--- src/rtl/nested_loop_accum.sv ---
// Nested-loop accumulator: outer counter i, inner counter j, k += mode-selected delta
// per inner step; stops when i reaches I_MAX or k reaches K_BOUND, saturating on carry-out.
module nested_loop_accum #(
    parameter int W       = 16,
    parameter int I_MAX   = 60,
    parameter int K_BOUND = 2000
) (
    input  logic         clk,
    input  logic         rst_n,
    input  logic         start,
    input  logic [1:0]   mode,
    input  logic [W-1:0] i_init,
    input  logic [W-1:0] k_init,
    output logic [2:0]   state,
    output logic [W-1:0] k,
    output logic [W-1:0] i,
    output logic [W-1:0] j,
    output logic         busy,
    output logic         done,
    output logic         overflow
);

    // state   | meaning
    // CHECK   | clear j, test outer limit
    // INNER   | accumulate while j < i
    // ADVANCE | step outer counter
    // FINISH  | one-cycle done pulse
    // IDLE    | wait for start
    typedef enum logic [2:0] {
        CHECK   = 3'd0,
        INNER   = 3'd1,
        ADVANCE = 3'd2,
        FINISH  = 3'd3,
        IDLE    = 3'd4
    } state_t;

    localparam logic [W-1:0] I_MAX_W   = W'(I_MAX);
    localparam logic [W-1:0] K_BOUND_W = W'(K_BOUND);
    localparam logic [W-1:0] K_SAT     = '1;

    state_t       state_q;
    logic [W-1:0] k_q, i_q, j_q;
    logic [1:0]   mode_q;
    logic         busy_q, done_q, ovf_q;

    logic [W-1:0] delta_d;
    logic [W:0]   sum_d;
    logic         guard_d;

    always_comb begin
        delta_d = '0;
        case (mode_q)
            2'd0:    delta_d = i_q - j_q;
            2'd1:    delta_d = j_q;
            2'd2:    delta_d = i_q;
            default: delta_d = {{(W-1){1'b0}}, 1'b1};
        endcase
        sum_d   = {1'b0, k_q} + {1'b0, delta_d};
        guard_d = (k_q >= K_BOUND_W);
    end

    always_ff @(posedge clk or negedge rst_n) begin
        if (!rst_n) begin
            state_q <= IDLE;
            k_q     <= {{(W-1){1'b0}}, 1'b1};
            i_q     <= {{(W-1){1'b0}}, 1'b1};
            j_q     <= '0;
            mode_q  <= 2'd0;
            busy_q  <= 1'b0;
            done_q  <= 1'b0;
            ovf_q   <= 1'b0;
        end else begin
            done_q <= 1'b0;
            case (state_q)
                IDLE: begin
                    if (start) begin
                        i_q     <= i_init;
                        k_q     <= k_init;
                        j_q     <= '0;
                        mode_q  <= mode;
                        ovf_q   <= 1'b0;
                        busy_q  <= 1'b1;
                        state_q <= CHECK;
                    end
                end
                CHECK: begin
                    // The bound guard takes priority and freezes k, i, j.
                    if (guard_d) begin
                        state_q <= FINISH;
                        done_q  <= 1'b1;
                    end else begin
                        j_q <= '0;
                        if (i_q < I_MAX_W) begin
                            state_q <= INNER;
                        end else begin
                            state_q <= FINISH;
                            done_q  <= 1'b1;
                        end
                    end
                end
                INNER: begin
                    if (guard_d) begin
                        state_q <= FINISH;
                        done_q  <= 1'b1;
                    end else if (j_q < i_q) begin
                        if (sum_d[W]) begin
                            k_q   <= K_SAT;
                            ovf_q <= 1'b1;
                        end else begin
                            k_q <= sum_d[W-1:0];
                        end
                        j_q <= j_q + 1'b1;
                    end else begin
                        state_q <= ADVANCE;
                    end
                end
                ADVANCE: begin
                    if (guard_d) begin
                        state_q <= FINISH;
                        done_q  <= 1'b1;
                    end else begin
                        i_q     <= i_q + 1'b1;
                        state_q <= CHECK;
                    end
                end
                FINISH: begin
                    busy_q  <= 1'b0;
                    state_q <= IDLE;
                end
                default: begin
                    busy_q  <= 1'b0;
                    state_q <= IDLE;
                end
            endcase
        end
    end

    assign state    = state_q;
    assign k        = k_q;
    assign i        = i_q;
    assign j        = j_q;
    assign busy     = busy_q;
    assign done     = done_q;
    assign overflow = ovf_q;

endmodule

--- config.mk ---
export PLATFORM = ihp-sg13g2
export DESIGN_NAME = nested_loop_accum
export DESIGN_NICKNAME = d
export VERILOG_FILES = /design/src/rtl/nested_loop_accum.sv
export SDC_FILE = /design/constraint.sdc
export NUM_CORES = 1
export LEC_CHECK = 0
export BUFFER_PORTS_ARGS = -buffer_cell sg13g2_buf_1
export CORE_MARGIN = 20
export CORE_UTILIZATION = 50
export DETAILED_ROUTE_END_ITERATION = 6
export PLACE_DENSITY = 0.8
export SKIP_CTS_REPAIR_TIMING = 1
export SLEW_MARGIN = 20
export SYNTH_ARGS = -nofsm -noshare
export SYNTH_HDL_FRONTEND = slang
export SYNTH_SLANG_ARGS = --single-unit
--- constraint.sdc ---
create_clock -name clk -period 2.7 [get_ports clk]
set_input_delay 0.27 -clock clk [delete_from_list [all_inputs] [get_ports clk]]
set_output_delay 0.27 -clock clk [all_outputs]
set_load 0.01 [all_outputs]
--- ihp-sg13g2_excerpts/config.mk ---
# Excerpt of ihp-sg13g2/config.mk
# The design's config.mk overrides what is set with ?=.
export DONT_USE_CELLS += \
sg13g2_lgcp_1 \
sg13g2_sighold \
sg13g2_slgcp_1 \
sg13g2_dfrbp_2
export MIN_ROUTING_LAYER    ?= Metal2
export MAX_ROUTING_LAYER    ?= Metal5
--- ihp-sg13g2_excerpts/tech.lef ---
# Excerpt of ihp-sg13g2/lef/sg13g2_tech.lef
LAYER Metal2
  TYPE ROUTING ;
  DIRECTION VERTICAL ;
  PITCH 0.48 ;
  WIDTH 0.20 ;
END Metal2
LAYER Metal3
  TYPE ROUTING ;
  DIRECTION HORIZONTAL ;
  PITCH 0.42 ;
  WIDTH 0.20 ;
END Metal3
LAYER Metal4
  TYPE ROUTING ;
  DIRECTION VERTICAL ;
  PITCH 0.48 ;
  WIDTH 0.20 ;
END Metal4
LAYER Metal5
  TYPE ROUTING ;
  DIRECTION HORIZONTAL ;
  PITCH 0.42 ;
  WIDTH 0.20 ;
END Metal5
# Excerpt of ihp-sg13g2/lef/sg13g2_stdcell.lef
SITE CoreSite
  CLASS CORE ;
  SIZE 0.48 BY 3.78 ;
END CoreSite
--- ihp-sg13g2_excerpts/setRC.tcl ---
# Excerpt of ihp-sg13g2/setRC.tcl
# Resistance in kohm and capacitance in pF, per um of wire. Final timing uses extracted values instead.
set_layer_rc -layer Metal2 -resistance 2.53519E-03 -capacitance 1.69121E-04
set_layer_rc -layer Metal3 -resistance 1.54329E-03 -capacitance 1.82832E-04
set_layer_rc -layer Metal4 -resistance 6.31424E-04 -capacitance 1.66454E-04
set_layer_rc -layer Metal5 -resistance 6.84051E-04 -capacitance 8.57431E-05
set_wire_rc -signal -resistance 2.07259E-03 -capacitance 1.73072E-04
set_wire_rc -clock -resistance 2.48603E-03 -capacitance 1.44812E-04
--- ihp-sg13g2_excerpts/cells.lib ---
/* An excerpt, not the whole library; the values are those that the flow read. It holds, for a
   selection of cell families, the type with the most total area after synthesis of the first run.
   Some cells of the worst setup path after synthesis of the first run are included. Delay tables
   are given for some arcs of that path. Further tables are examples, with their first few index
   points only. Everything else is left out. */
/* ihp-sg13g2/lib/sg13g2_stdcell_typ_1p20V_25C.lib */
library (sg13g2_stdcell_typ_1p20V_25C) {
  delay_model : table_lookup;
  capacitive_load_unit (1,pf);
  leakage_power_unit : "1pW";
  time_unit : "1ns";
  voltage_unit : "1V";
  input_threshold_pct_fall : 50;
  input_threshold_pct_rise : 50;
  nom_temperature : 25;
  nom_voltage : 1.2;
  output_threshold_pct_fall : 50;
  output_threshold_pct_rise : 50;
  slew_lower_threshold_pct_fall : 20;
  slew_lower_threshold_pct_rise : 20;
  slew_upper_threshold_pct_fall : 80;
  slew_upper_threshold_pct_rise : 80;
  operating_conditions (sg13g2_stdcell_typ_1p20V_25C) {
    process : 1;
    temperature : 25;
    voltage : 1.2;
  }
  lu_table_template (TIMING_DELAY_7x7ds1) {
    variable_1 : input_net_transition;
    variable_2 : total_output_net_capacitance;
  }
  power_lut_template (passive_POWER_7x1ds1) {
    variable_1 : input_transition_time;
  }
  cell (sg13g2_buf_2) {
    area : 9.072;
    pin (X) {
      direction : "output";
      function : "A";
      timing () {
        related_pin : "A";
        timing_sense : positive_unate;
        timing_type : combinational;
        cell_fall (TIMING_DELAY_7x7ds1) {
          index_1 ("0.0186, 0.0966, 0.174, 0.3294, 0.6408, 1.263, 2.5074");
          index_2 ("0.001, 0.0468, 0.078, 0.1296, 0.216, 0.36, 0.6");
          values ( \
            "0.0610477, 0.122568, 0.157706, 0.215185, 0.311077, 0.470558, 0.736255", \
            "0.0973287, 0.160149, 0.195372, 0.252816, 0.348678, 0.508213, 0.773823", \
            "0.121182, 0.185907, 0.221283, 0.278717, 0.374545, 0.533945, 0.799671", \
            "0.154834, 0.224317, 0.259635, 0.317004, 0.4127, 0.572011, 0.837483", \
            "0.200369, 0.278554, 0.314848, 0.371552, 0.466412, 0.625818, 0.890958", \
            "0.25536, 0.348347, 0.386094, 0.442896, 0.537948, 0.696205, 0.961124", \
            "0.323575, 0.436744, 0.478766, 0.539276, 0.635419, 0.794093, 1.05872" \
          );
        }
      }
    }
    pin (A) {
      direction : "input";
      capacitance : 0.00261926;
      rise_capacitance : 0.002663;
      fall_capacitance : 0.00257552;
    }
  }
  cell (sg13g2_dfrbpq_1) {
    area : 48.9888;
    cell_leakage_power : 510.516;
    pin (Q) {
      direction : "output";
      function : "IQ";
    }
    pin (CLK) {
      direction : "input";
      capacitance : 0.00276968;
      rise_capacitance : 0.00296935;
      fall_capacitance : 0.00253673;
      internal_power () {
        rise_power (passive_POWER_7x1ds1) {
          index_1 ("0.0186, 0.0966");
          values ( \
            "0.0110468, 0.0106605" \
          );
        }
      }
    }
    pin (D) {
      direction : "input";
      capacitance : 0.00141962;
      rise_capacitance : 0.00140953;
      fall_capacitance : 0.00142972;
    }
    pin (RESET_B) {
      direction : "input";
      capacitance : 0.00508666;
      rise_capacitance : 0.00509659;
      fall_capacitance : 0.00507838;
    }
    ff (IQ,IQN) {
      clear : "RESET_B'";
      clocked_on : "CLK";
      next_state : "D";
    }
  }
  cell (sg13g2_nand2_1) {
    area : 7.2576;
    cell_leakage_power : 81.2456;
    pin (Y) {
      direction : "output";
      function : "!(A*B)";
    }
    pin (A) {
      direction : "input";
      capacitance : 0.00288593;
      rise_capacitance : 0.00292764;
      fall_capacitance : 0.00284422;
    }
    pin (B) {
      direction : "input";
      capacitance : 0.00297812;
      rise_capacitance : 0.00309603;
      fall_capacitance : 0.0028602;
    }
  }
  cell (sg13g2_o21ai_1) {
    area : 9.072;
    cell_leakage_power : 126.64;
    pin (Y) {
      direction : "output";
      function : "!((A1+A2)*B1)";
      timing () {
        related_pin : "A2";
        timing_sense : negative_unate;
        timing_type : combinational;
        cell_rise (TIMING_DELAY_7x7ds1) {
          index_1 ("0.0186, 0.0966, 0.174, 0.3294, 0.6408, 1.263, 2.5074");
          index_2 ("0.001, 0.0234, 0.039, 0.0648, 0.108, 0.18, 0.3");
          values ( \
            "0.0584838, 0.216364, 0.323736, 0.501108, 0.797254, 1.29094, 2.11355", \
            "0.0878974, 0.251992, 0.359716, 0.537206, 0.834034, 1.32767, 2.1505", \
            "0.108542, 0.286795, 0.394957, 0.572486, 0.869307, 1.3633, 2.186", \
            "0.138326, 0.351492, 0.466028, 0.646014, 0.942668, 1.43697, 2.25916", \
            "0.182284, 0.454787, 0.590403, 0.787454, 1.09313, 1.58775, 2.4096", \
            "0.246029, 0.602823, 0.773941, 1.01491, 1.36082, 1.8818, 2.7062", \
            "0.341258, 0.812032, 1.03885, 1.34698, 1.78162, 2.39048, 3.28783" \
          );
        }
      }
    }
    pin (A1) {
      direction : "input";
      capacitance : 0.00337155;
      rise_capacitance : 0.00346418;
      fall_capacitance : 0.00327892;
    }
    pin (A2) {
      direction : "input";
      capacitance : 0.0033406;
      rise_capacitance : 0.00352754;
      fall_capacitance : 0.00315366;
    }
    pin (B1) {
      direction : "input";
      capacitance : 0.00320963;
      rise_capacitance : 0.00329962;
      fall_capacitance : 0.00311964;
    }
  }
}
# After elaboration in Yosys (flattened, before gate mapping)
# Cells that the tools add are included.
# totals
regBits,56
# op_classes
add_sub_neg,4
n_lt_le_gt_ge,3
eq_ne,12
muxes,32
n_bitwise,1
reduce_logical,14
# op_table
operator,count
two-way mux 16 bit,10
one-hot mux 16 bit (3 select lines),2
one-hot mux 16 bit (2 select lines),2
"adder 16 x 1 -> 16 bit, second input constant",2
adder 16 x 16 -> 17 bit,1
"greater-or-equal comparator 16 x 11 -> 1 bit, second input constant",1
less-than comparator 16 bit,1
"less-than comparator 16 x 6 -> 1 bit, second input constant",1
subtractor 16 bit,1
"!= test 2 bit, second input constant",6
one-hot mux 3 bit (4 select lines),1
AND reduction 5 bit,2
two-way mux 3 bit,3
two-way mux 1 bit,8
two-way mux 2 bit,3
one-hot mux 1 bit (2 select lines),3
AND reduction 2 bit,3
AND reduction 4 bit,1
nonzero test 2 bit,2
"equality test 3 x 1 -> 1 bit, second input constant",1
"equality test 3 x 2 -> 1 bit, second input constant",1
"equality test 3 bit, second input constant",1
zero test 3 bit,1
"!= test 3 bit, second input constant",1
other kinds (8),8

# Depth between registers and ports, before layout
# Gate-level depths: netlist of the first run.
# logic_depth
ltp_word,7
depth_mapped,23
ltp_nobuf,15

# Worst setup path before layout of the first run
# Ideal clock, no wire load.
# synth_timing
path_type,reg2reg
start,register j_q[0] (netlist: j[0])
end,register k_q[2] (netlist: k[2])
setup_ps,127
t_arrival_ps,2528
t_required_ps,2573
setup_slack_ps,46
path_stages_with_launch,24
path_buffers,8
period_less_slack_ps,2654
cell_sequence,dfrbpq_1 buf_4 and2_1 buf_4 a221oi_1 buf_2 nor2_2 nor2_2 mux2_1 nand4_1 buf_2 o21ai_1 nand4_1 o21ai_1 buf_2 nand4_1 nand4_1 buf_2 a221oi_1 or4_1 buf_2 buf_4 nor4_1 nor4_1
# synth_between
elab_chain_len,7
# synth_lines
item,line,source
"start, declared",42,"logic [W-1:0] k_q, i_q, j_q;"
"start signal, assigned",112,j_q <= j_q + 1'b1;
subtractor 16 bit,53,2'd0: delta_d = i_q - j_q;
one-hot mux 16 bit (3 select lines),52,case (mode_q)
adder 16 x 16 -> 17 bit,58,"sum_d = {1'b0, k_q} + {1'b0, delta_d};"
two-way mux 16 bit,106,if (sum_d[W]) begin
two-way mux 16 bit,105,end else if (j_q < i_q) begin
two-way mux 16 bit,102,if (guard_d) begin
one-hot mux 16 bit (2 select lines),74,case (state_q)
"end signal, assigned",65,"k_q <= {{(W-1){1'b0}}, 1'b1};"
"end signal, assigned",78,k_q <= k_init;
"end signal, assigned",110,k_q <= sum_d[W-1:0];
"end, declared",42,
# Several ways; a longest one is shown, not always the timed one. The select of a mux whose other input is x is not followed.
# A chain may end at the register's enable or synchronous reset.

# Worst setup path in the final report of the first run
# layout_timing
start,register i_q[4] (netlist: i[4])
end,register k_q[8] (netlist: k[8])
# layout_between
elab_chain_len,7
# layout_lines
item,line,source
"start, declared",42,
"start signal, assigned",66,"i_q <= {{(W-1){1'b0}}, 1'b1};"
"start signal, assigned",77,i_q <= i_init;
"start signal, assigned",122,i_q <= i_q + 1'b1;
subtractor 16 bit,53,
one-hot mux 16 bit (3 select lines),52,
adder 16 x 16 -> 17 bit,58,
two-way mux 16 bit,106,
two-way mux 16 bit,105,
two-way mux 16 bit,102,
one-hot mux 16 bit (2 select lines),74,
# Several ways; a longest one is shown, not always the timed one. The select of a mux whose other input is x is not followed.

# The excerpt's cells in the synthesized netlist of the first run
# synth_cells_by_type
cell,count,total_area_um2
dfrbpq_1,56,2743.4
o21ai_1,95,861.8
nand2_1,74,537.1
buf_2,18,163.3
types not in the excerpt (32),620,6200.7
all cells,863,10506.2

# Cell delays on the worst setup path before layout of the first run
# Ideal clock, no wire load.
# synth_path_start
path_type,reg2reg
launch_clock_arrival_ns,0.0000
# synth_arcs
cell,pins,edges,in_slew_ns,fanout,load_cap_pF,arc_delay_ns
dfrbpq_1,CLK to Q,rise to rise,0.0000,2,0.0139,0.1847
buf_4,A to X,rise to rise,0.0665,7,0.0220,0.1138
and2_1,B to X,rise to rise,0.0408,1,0.0039,0.0885
buf_4,A to X,rise to rise,0.0306,5,0.0161,0.0896
a221oi_1,B2 to Y,rise to fall,0.0339,1,0.0026,0.0626
buf_2,A to X,fall to fall,0.0708,7,0.0235,0.1160
nor2_2,A to Y,fall to rise,0.0494,6,0.0311,0.1410
nor2_2,A to Y,rise to fall,0.1464,5,0.0162,0.0932
mux2_1,S to X,fall to rise,0.0616,1,0.0031,0.1405
nand4_1,D to Y,rise to fall,0.0334,1,0.0026,0.1004
buf_2,A to X,fall to fall,0.0725,6,0.0206,0.1129
o21ai_1,A2 to Y,fall to rise,0.0455,1,0.0031,0.0839
nand4_1,C to Y,rise to fall,0.0732,2,0.0060,0.1378
o21ai_1,B1 to Y,fall to rise,0.1096,1,0.0027,0.0596
buf_2,A to X,rise to rise,0.0660,6,0.0177,0.1047
nand4_1,A to Y,rise to fall,0.0490,1,0.0029,0.0829
nand4_1,C to Y,fall to rise,0.0813,1,0.0027,0.0641
buf_2,A to X,rise to rise,0.0448,5,0.0162,0.0920
a221oi_1,A2 to Y,rise to fall,0.0454,1,0.0025,0.0732
or4_1,B to X,fall to fall,0.0691,1,0.0026,0.2046
buf_2,A to X,fall to fall,0.0408,3,0.0100,0.0836
buf_4,A to X,fall to fall,0.0295,10,0.0430,0.0969
nor4_1,C to Y,fall to rise,0.0472,1,0.0030,0.1297
nor4_1,A to Y,rise to fall,0.1192,1,0.0014,0.0716
# synth_path_end
t_arrival_ns,2.5278
t_required_ns,2.5734
setup_slack_ns,0.0456

==> run metrics, run 1 <==
Buffers on Ports 90; antenna cells 0; Mean Syn Cell Area 12.2 sq um; Ports 91; first-pass GRT wire length 41.5 mm; RR Startpoint i[4]; CP Cell Sequence xor2_1 -> nor4_2 -> buf_2 -> buf_2 -> nand2_1 -> nor3_2 -> or4_1 -> and4_1 -> a221oi_1 -> o21ai_1 -> buf_1 -> buf_1 -> a21o_1 -> o21ai_1 -> nor2_2 -> a221oi_1 -> or4_1 -> buf_4 -> buf_8 -> nor4_2 -> nor4_2; CTS Buffer Depth 2; peak supply drop 17.5 mV; ys flop type dfrbpq_1; final setup margin -0.140 ns; Worst Tran Pin Value 0.489 ns; Tap Cells 0; Maximum Capacitance Violations 0; Yosys reg bits 56; crit-path max FO 6; Post-Synthesis Cells 863; CTS Sinks 56; core area 0.0202 sq mm; design area 0.0123 sq mm; slowest stage delay, CP 0.21 ns; CP delay by family, top simple AND/OR/NAND/NOR gates; GPL Wtd Cong 0.495; # setup viols final 17; Final #Nets 1103; Ys Warns 1; Metal2 WL 14.1 mm; R2R depth 21; worst path bufs/invs 6; H-tree lvl count 3; drt drc 0; Netlist Area Pre-Place 0.0105 sq mm; final hold vios 0; RR Endpoint k[8]; CP most frequent cell nor4_2; Worst Path Required 2.76 ns; Metal3 WL 11.1 mm; failing checks setup timing; die width 185 microns; Max-slew headroom 0.805; row count 37; total grt overflow 0; Fillers 1185; initial core utilization 0.520; Startpoint Class register; cell leakage power 534 nW; largest net degree at the start of global routing 9; share of cells above drive strength 1 0.0921; Setup crit end kind register; unrepaired setup endpoints after global routing true; WHS Path Cells 3; crit path time final 2.84 ns; Root Buffer buf_8; TritonCTS Buffers 9; DR vias/cell 6.62; top achievable clock speed 0.352 GHz; Final HPWL DP 21.7 mm; Clock Pin Slew Worst Setup and Hold Paths 0.03 ns; WP data arrival 2.90 ns; Hold Crit Class in2reg; routed wire length 27.3 mm; reg-to-reg slack, setup -0.14 ns; antenna violations before repair 0; post-placement cell area 0.0117 sq mm; hold_sp mode[1]; CTS tree built; worst setup path class reg2reg; post-route ant nets 0; Slew Viols, Final 0; Seq/Total Area, Yosys 0.261; syn nets 900; period utilization 1.05; Via Count 7048; highest-delay cell along the critical path nor4_2; vias in the first global route 6470; Setup TNS -1.82 ns; Die H 185 microns; pins over their fanout limit 0; WL/cell 25.6 microns; Final Skew 0.00348 ns; Power Density 505 mW/mm^2; die area 0.0342 sq mm; Syn-to-layout area delta 17.2%; Synth cell types 36; initial DRC count 499; clock latency on the worst-skew pair 0.18 ns; Pre-antenna DRT Iters 5; outcome finished with violations; Metal4 routed WL 2.09 mm; hold worst-path end mode_q[1]; Total Routing Usage GR 0.103
-- worst max path at each step --
stage / startpoint / slack (ns) / depth (start not counted) / endpoint
2_1_floorplan: j[0] / 0.05 / 23 / k[2]
3_5_place_dp: j[1] / -0.15 / 19 / k[8]
4_1_cts: j[0] / -0.15 / 17 / k[8]
5_1_grt: i[4] / -0.34 / 21 / k[8]
3_3_place_gp: j[1] / -0.04 / 17 / k[2]
6_report: i[4] / -0.14 / 21 / k[8]
-- kinds of logic (layout without fill, tap and decap cells) --
family	count (synthesis)	after routing	share of synthesized area
compound gates	199	199	0.192
flops	56	56	0.261
xor+xnor	34	34	0.0470
buf+inv	140	341	0.106
simple gates	425	425	0.378
mux	9	9	0.0155
-- registers in the layout (all words and copies together), names as in the netlist --
name / count
overflow: 1
state: 3
k: 16
done: 1
j: 16
i: 16
busy: 1
mode_q: 2
-- cell usage in the layout, fill, tap and decap left out, types with 22 or more instances in the layout --
master / Yosys / routed
a21oi_1: 43 / 42
a22oi_1: 25 / 25
buf_1: 67 / 258
buf_2: 18 / 27
dfrbpq_1: 56 / 50
inv_1: 39 / 39
nand2_1: 74 / 73
nand2b_1: 24 / 24
nand3_1: 55 / 55
nor2_1: 73 / 70
nor2b_1: 24 / 22
nor3_1: 46 / 38
o21ai_1: 95 / 95
-- cells in the mapped netlist (9+ instances only) --
library cell	n	area share
inv_1	39	0.020
xnor2_1	15	0.021
mux2_1	9	0.016
nand3_1	55	0.047
nand4_1	19	0.020
nor4_1	28	0.029
nand2b_1	24	0.021
a21oi_1	43	0.037
nor2b_1	24	0.021
o21ai_1	95	0.082
dfrbpq_1	56	0.26
buf_1	67	0.046
nor3_1	46	0.040
or2_1	11	0.0095
a221oi_1	19	0.026
and2_1	20	0.017
a21o_1	16	0.019
nand2_1	74	0.051
a22oi_1	25	0.026
buf_4	12	0.017
xor2_1	19	0.026
or4_1	10	0.014
nor4_2	9	0.019
buf_2	18	0.016
nor2_1	73	0.050
-- report_power, final --
part           switching, mW  internal (mW)  total (mW)
sequential             0.239           1.53        1.77
combinational           2.35           1.64        3.99
clock                  0.214          0.246       0.460
-- area by class of cell --
cell class,instances,area [sq um],share of cell area
clock buffers,9,212,0.0172
inverters,40,220,0.0178
repair buffers,292,2260,0.184
flip-flops and latches,56,2750,0.224
multi-input cells,667,6870,0.558
-- routing by layer --
metal | share of wire | global-route usage | vias up
Metal5 | 0.0010 | 0 | -
Metal4 | 0.077 | 0.000794 | 5
Metal3 | 0.41 | 0.151 | 387
Metal2 | 0.52 | 0.277 | 3190
Metal1 | - | - | 3466
-- worst min-delay path: cells and delay by family --
family / cells / cell delay (ns)
buffers and inverters: 1 / 0.05
AO/OA/AOI/OAI: 1 / 0.04
AND/OR/NAND/NOR: 1 / 0.03
-- through the flow --
step,instances,hold slack [ns],setup slack (ns),total power [mW],utilization
floorplan,863,0.295,0.0456,4.26,-
global placement,1041,0.281,-0.0405,5.30,0.579
detailed placement,1041,0.299,-0.146,5.37,0.579
CTS,1050,0.232,-0.153,5.84,0.590
global route,1064,0.241,-0.339,6.68,0.610
finish,1064,0.246,-0.140,6.22,0.610
No activity file was read; power rests on OpenSTA's default activity.
==> run 2: changes to the inputs <==
--- a/config.mk
+++ b/config.mk
@@ -9,7 +9,7 @@
 export CORE_MARGIN = 20
 export CORE_UTILIZATION = 50
 export DETAILED_ROUTE_END_ITERATION = 6
-export PLACE_DENSITY = 0.8
+export PLACE_DENSITY = 0.83
 export SKIP_CTS_REPAIR_TIMING = 1
 export SLEW_MARGIN = 20
 export SYNTH_ARGS = -nofsm -noshare
==> constraint.sdc (replaced) <==
create_clock -name clk -period 2.6 [get_ports clk]
set_input_delay 0.26 -clock clk [delete_from_list [all_inputs] [get_ports clk]]
set_output_delay 0.26 -clock clk [all_outputs]
set_load 0.01 [all_outputs]
==> run 2 against run 1 <==
Effect of this change:
- the run still ends with setup timing unresolved
- utilization grew 1.7 points
- sequential share of layout area shrank 0.67 points
- fmax shrank 1.7%
- critical path depth shrank 2
- critical path type unchanged
- largest cell class unchanged
- largest power group unchanged
- highest routed layer unchanged
==> run metrics, run 2 (synthesis results as in run 1) <==
antenna cells 0 (unchanged); clock network power share 0.076 (was 0.074); commonest non-fill, non-tap cell in the layout buf_1 (unchanged); Final HPWL DP 21.8 mm (was 21.7 mm); Ports 91 (unchanged); drt drc 0 (unchanged); Sequential Power Share 0.269 (was 0.284); Final #Nets 1122 (was 1103); Hold Crit Class in2reg (unchanged); Slew Viols, Final 0 (unchanged); die area 0.0342 sq mm (unchanged); pins over their fanout limit 0 (unchanged); crit path from j[1] (was i[4]); cell leakage power 532 nW (was 534 nW); post-route ant nets 0 (unchanged); Worst Tran Pin Value 0.472 ns (was 0.489 ns); Root Buffer buf_8 (unchanged); RR Startpoint j[1] (was i[4]); clock latency on the worst-skew pair 0.18 ns (about the same); CTS Buffer Depth 2 (unchanged); Total Routing Usage GR 0.103 (about the same); Final Skew 0.00490 ns (was 0.00348 ns); outcome finished with violations (unchanged); CTS Sinks 56 (unchanged); H-tree lvl count 3 (unchanged); period utilization 1.11 (was 1.05); multi-input combinational cell area 0.00687 sq mm (about the same); antenna violations before repair 0 (unchanged); worst setup path class reg2reg (unchanged); Via Count 7165 (was 7048); core area 0.0202 sq mm (unchanged); Final Non-Filler Cells 1090 (was 1064); initial DRC count 522 (was 499); # setup viols final 21 (was 17); first-pass GRT wire length 41.5 mm (about the same); cell-internal power 3.84 mW (was 3.41 mW); unrepaired setup endpoints after global routing true (unchanged); Combinational Power Share 0.655 (was 0.642); most frequent cells in the layout 286 x buf_1, 95 x o21ai_1, 74 x nand2_1 (was 258 x buf_1, 95 x o21ai_1, 73 x nand2_1); Metal4 routed WL 2.40 mm (was 2.09 mm); initial core utilization 0.520 (unchanged); crit path time final 2.89 ns (was 2.84 ns); top achievable clock speed 0.346 GHz (was 0.352 GHz); Maximum Capacitance Violations 0 (unchanged); vias in the first global route 6550 (was 6470); Syn-to-layout area delta 20.5% (was 17.2%); die width 185 microns (unchanged); P_sw 3.00 mW (was 2.81 mW); WP data arrival 2.93 ns (was 2.90 ns); peak supply drop 10.1 mV (was 17.5 mV); TritonCTS Buffers 9 (unchanged); Startpoint Class register (unchanged); Die H 185 microns (unchanged); failing checks setup timing (unchanged); Final Util 0.627 (was 0.610); Power Density 541 mW/mm^2 (was 505 mW/mm^2); final hold vios 0 (unchanged); GPL Wtd Cong 0.504 (was 0.495); routed wire length 27.7 mm (was 27.3 mm); hold_sp mode[0] (was mode[1]); FF+latch area 0.00275 sq mm (about the same); DP Cell Count 1056 (was 1041); highest-delay cell along the critical path a221oi_1 (was nor4_2); CP Cell Sequence nand2b_2 -> a221oi_1 -> buf_2 -> buf_1 -> o21ai_1 -> o21ai_1 -> and3_2 -> mux2_1 -> a221oi_1 -> o21ai_1 -> and2_1 -> a22oi_1 -> nand4_1 -> buf_1 -> buf_2 -> a221oi_1 -> a21o_1 -> o21ai_1 -> a221oi_1 (was xor2_1 -> nor4_2 -> buf_2 -> buf_2 -> nand2_1 -> nor3_2 -> or4_1 -> and4_1 -> a221oi_1 -> o21ai_1 -> buf_1 -> buf_1 -> a21o_1 -> o21ai_1 -> nor2_2 -> a221oi_1 -> or4_1 -> buf_4 -> buf_8 -> nor4_2 -> nor4_2); Buffers on Ports 90 (unchanged); Sw Ratio 0.439 (was 0.452); CTS tree built (unchanged); crit-path max FO 7 (was 6); largest net degree at the start of global routing 9 (unchanged); WL/cell 25.4 microns (was 25.6 microns); Clock Pin Slew Worst Setup and Hold Paths 0.04 ns (was 0.03 ns); DR vias/cell 6.57 (was 6.62); Worst Path Required 2.64 ns (was 2.76 ns); share of cells above drive strength 1 0.0844 (was 0.0921); slowest stage delay, CP 0.23 ns (was 0.21 ns); Metal2 WL 13.8 mm (was 14.1 mm); final setup margin -0.290 ns (was -0.140 ns); Max-slew headroom 0.812 (was 0.805); total grt overflow 0 (unchanged); Metal3 WL 11.5 mm (was 11.1 mm); Setup crit end kind register (unchanged); Fillers 1106 (was 1185); row count 37 (unchanged); Tap Cells 0 (unchanged); Pre-antenna DRT Iters 5 (unchanged)
run 2: final timing paths:
path,end,slack (ns),depth (start not counted)
setup / recovery,k[15],-0.29,19
hold / removal,mode_q[0],0.25,3
setup reg to reg,k[15],-0.29,19
hold reg to reg,overflow,0.31,2
max in group asynchronous,k[3],1.55,4
min in group asynchronous,state[1],0.32,1
run 2: power by group through the flow:
stage / clock (mW) / sequential, mW / combinational (mW)
3_5_place_dp: 0 / 1.84 / 3.81
6_report: 0.518 / 1.84 / 4.49
5_1_grt: 0.556 / 1.87 / 4.92
3_3_place_gp: 0 / 1.84 / 3.73
2_1_floorplan: 0 / 1.74 / 2.77
4_1_cts: 0.521 / 1.83 / 3.84
run 2: stage by stage:
step           setup TNS [ns]  instance area [sq um]  hold WS, ns  total power, mW  worst slack [ns]
2_1_floorplan               0                  10600        0.295             4.51           0.00570
3_3_place_gp            -1.30                  11900        0.279             5.56            -0.121
3_5_place_dp            -2.29                  11900        0.293             5.65            -0.162
4_1_cts                 -2.66                  12200        0.242             6.19            -0.179
5_1_grt                 -7.88                  12700        0.236             7.35            -0.455
6_report                -4.62                  12700        0.249             6.85            -0.290
run 2: cell type report:
cell class / count / area share
Timing Repair Buffer: 311 / 0.202
Inverter: 40 / 0.0173
Multi-Input combinational cell: 667 / 0.543
Clock buffer: 16 / 0.0208
Sequential cell: 56 / 0.217
run 2: worst max-delay path: cells and delay by family, from the launching register on:
family / cells / cell delay, ns
AO/OA/AOI/OAI: 10 / 1.35
flip-flops: 1 / 0.19
multiplexers: 1 / 0.18
buffers and inverters: 4 / 0.44
AND/OR/NAND/NOR: 4 / 0.59
run 2: layer usage:
metal | global-route usage | vias to the layer above | share of wire
Metal1 | - | 3518 | -
Metal2 | 0.263 | 3217 | 0.50
Metal3 | 0.158 | 423 | 0.41
Metal4 | 0.00291 | 7 | 0.086
Metal5 | 0.000621 | - | 0.0020
==> run 3: changes to the inputs <==
--- a/config.mk
+++ b/config.mk
@@ -5,11 +5,12 @@
 export SDC_FILE = /design/constraint.sdc
 export NUM_CORES = 1
 export LEC_CHECK = 0
-export BUFFER_PORTS_ARGS = -buffer_cell sg13g2_buf_1
 export CORE_MARGIN = 20
 export CORE_UTILIZATION = 50
 export DETAILED_ROUTE_END_ITERATION = 6
-export PLACE_DENSITY = 0.83
+export DONT_BUFFER_PORTS = 1
+export GPL_TIMING_DRIVEN = 0
+export PLACE_DENSITY = 0.77
 export SKIP_CTS_REPAIR_TIMING = 1
 export SLEW_MARGIN = 20
 export SYNTH_ARGS = -nofsm -noshare
==> run 3 against run 2 <==
Effect of this change:
- the run still ends with setup timing unresolved
- die area is the same
- first-iteration DRC count grew 18%
- clock skew shrank 0.0016 ns
- clock power grew 1%
- global-route usage grew 0.47 points
- cell count shrank 9.4%
- fmax shrank 9.2%
- utilization shrank 2.5 points
- design area shrank 4.1%
- critical path depth grew 3
==> run metrics, run 3 (synthesis results as in run 1) <==
outcome finished with violations (unchanged); failing checks setup timing (unchanged); Final Non-Filler Cells 988 (was 1090); unrepaired setup endpoints after global routing true (unchanged); Total Routing Usage GR 0.108 (was 0.103); row count 37 (unchanged); peak supply drop 10.5 mV (was 10.1 mV); Setup TNS -12.02 ns (was -4.62 ns); final hold vios 0 (unchanged); largest net degree at the start of global routing 57 (was 9); crit path time final 3.18 ns (was 2.89 ns); clock latency on the worst-skew pair 0.19 ns (was 0.18 ns); Fillers 1154 (was 1106); crit-path max FO 8 (was 7); DP Cell Count 914 (was 1056); WL/cell 29.6 microns (was 25.4 microns); CTS Sinks 56 (unchanged); Setup crit end kind register (unchanged); Final #Nets 1020 (was 1122); routed wire length 29.3 mm (was 27.7 mm); period utilization 1.22 (was 1.11); CTS tree built (unchanged); total grt overflow 0 (unchanged); CTS Buffer Depth 2 (unchanged); vias in the first global route 6148 (was 6550); final setup margin -0.581 ns (was -0.290 ns); Clock Pin Slew Worst Setup and Hold Paths 0.04 ns (about the same); Tap Cells 0 (unchanged); Final Skew 0.00329 ns (was 0.00490 ns); Final HPWL DP 21.7 mm (was 21.8 mm); Ports 91 (unchanged); Worst Tran Pin Value 0.464 ns (was 0.472 ns); Worst Path Required 2.66 ns (was 2.64 ns); share of cells above drive strength 1 0.142 (was 0.0844); core area 0.0202 sq mm (unchanged); Maximum Capacitance Violations 0 (unchanged); top achievable clock speed 0.314 GHz (was 0.346 GHz); initial core utilization 0.520 (unchanged); # setup viols final 29 (was 21); Slew Viols, Final 0 (unchanged); TritonCTS Buffers 9 (unchanged); DR vias/cell 7.08 (was 6.57); Root Buffer buf_8 (unchanged); Startpoint Class register (unchanged); antenna violations before repair 0 (unchanged); drt drc 0 (unchanged); Buffers on Ports 0 (was 90); pins over their fanout limit 0 (unchanged); most frequent cells in the layout 153 x buf_1, 95 x o21ai_1, 69 x nand2_1 (was 286 x buf_1, 95 x o21ai_1, 74 x nand2_1); GPL Wtd Cong 0.491 (was 0.504); WP data arrival 3.24 ns (was 2.93 ns); antenna cells 0 (unchanged); Fin Hold WS 0.168 ns (was 0.249 ns); post-route ant nets 0 (unchanged); Die H 185 microns (unchanged); Max-slew headroom 0.815 (was 0.812); total power 6.76 mW (was 6.85 mW); Pre-antenna DRT Iters 5 (unchanged); Power Density 556 mW/mm^2 (was 541 mW/mm^2); commonest non-fill, non-tap cell in the layout buf_1 (unchanged); die area 0.0342 sq mm (unchanged); worst setup path class reg2reg (unchanged); cell leakage power 559 nW (was 532 nW); Syn-to-layout area delta 15.6% (was 20.5%); H-tree lvl count 3 (unchanged); first-pass GRT wire length 42.1 mm (was 41.5 mm); die width 185 microns (unchanged); Via Count 6994 (was 7165); Hold Crit Class in2reg (unchanged); initial DRC count 616 (was 522)
[run 3: cell types whose count changed in the layout (fill, tap and decap cells not counted), sizes merged]
| cell | change |
|---|---|
| buf | -102 |
[run 3: path summary, 6_finish.rpt]
check / start / endpoint / slack (ns) / depth (start not counted)
max: i[6] / k[8] / -0.58 / 22
min in group asynchronous: rst_n / i[15] / 0.18 / 0
max in group asynchronous: rst_n / k[2] / 2.38 / 0
min reg2reg: overflow / overflow / 0.33 / 2
max reg2reg: i[6] / k[8] / -0.58 / 22
min: mode[0] / mode_q[0] / 0.17 / 2
[run 3: critical path: stages, from the launching register on]
cell      delay (ns)
dfrbpq_2        0.20
buf_8           0.09
buf_16          0.07
xor2_1          0.12
nor4_2          0.26
nand4_1         0.16
buf_4           0.13
nor4_2          0.19
or3_1           0.18
nor3_1          0.06
or4_1           0.23
buf_2           0.12
nor2_2          0.07
and2_1          0.11
nand3_1         0.09
nand4_1         0.06
buf_2           0.10
a221oi_1        0.08
or4_1           0.30
buf_8           0.12
buf_16          0.08
nor3_1          0.16
nor4_2          0.08
[run 3: where the power goes]
part           total [mW]  internal [mW]  switching [mW]
clock network       0.524          0.286           0.238
logic                4.42           1.89            2.53
registers            1.81           1.59           0.221
[run 3: cell type report]
type,count,area [sq um],share of cell area
Buffer,99,947,0.0779
Clock buffer,16,263,0.0217
Multi-Input combinational cell,667,6880,0.566
Inverter,40,221,0.0182
Timing Repair Buffer,110,1080,0.0890
Sequential cell,56,2760,0.227
[run 3: per-layer routing]
metal,up-vias,wire [microns],global-route usage
Metal3,442,12000,0.162
Metal5,-,77,0
Metal2,3228,14400,0.277
Metal4,6,2820,0.00556
Metal1,3318,-,-
[run 3: through the flow]
| stage | setup slack (ns) | cell area (sq um) | util |
|---|---|---|---|
| 2_1_floorplan | 0.00570 | 10600 | - |
| 3_3_place_gp | -0.534 | 10600 | 0.522 |
| 3_5_place_dp | -0.801 | 10900 | 0.541 |
| 4_1_cts | -0.831 | 11200 | 0.554 |
| 5_1_grt | -0.726 | 12200 | 0.601 |
| 6_report | -0.581 | 12200 | 0.601 |
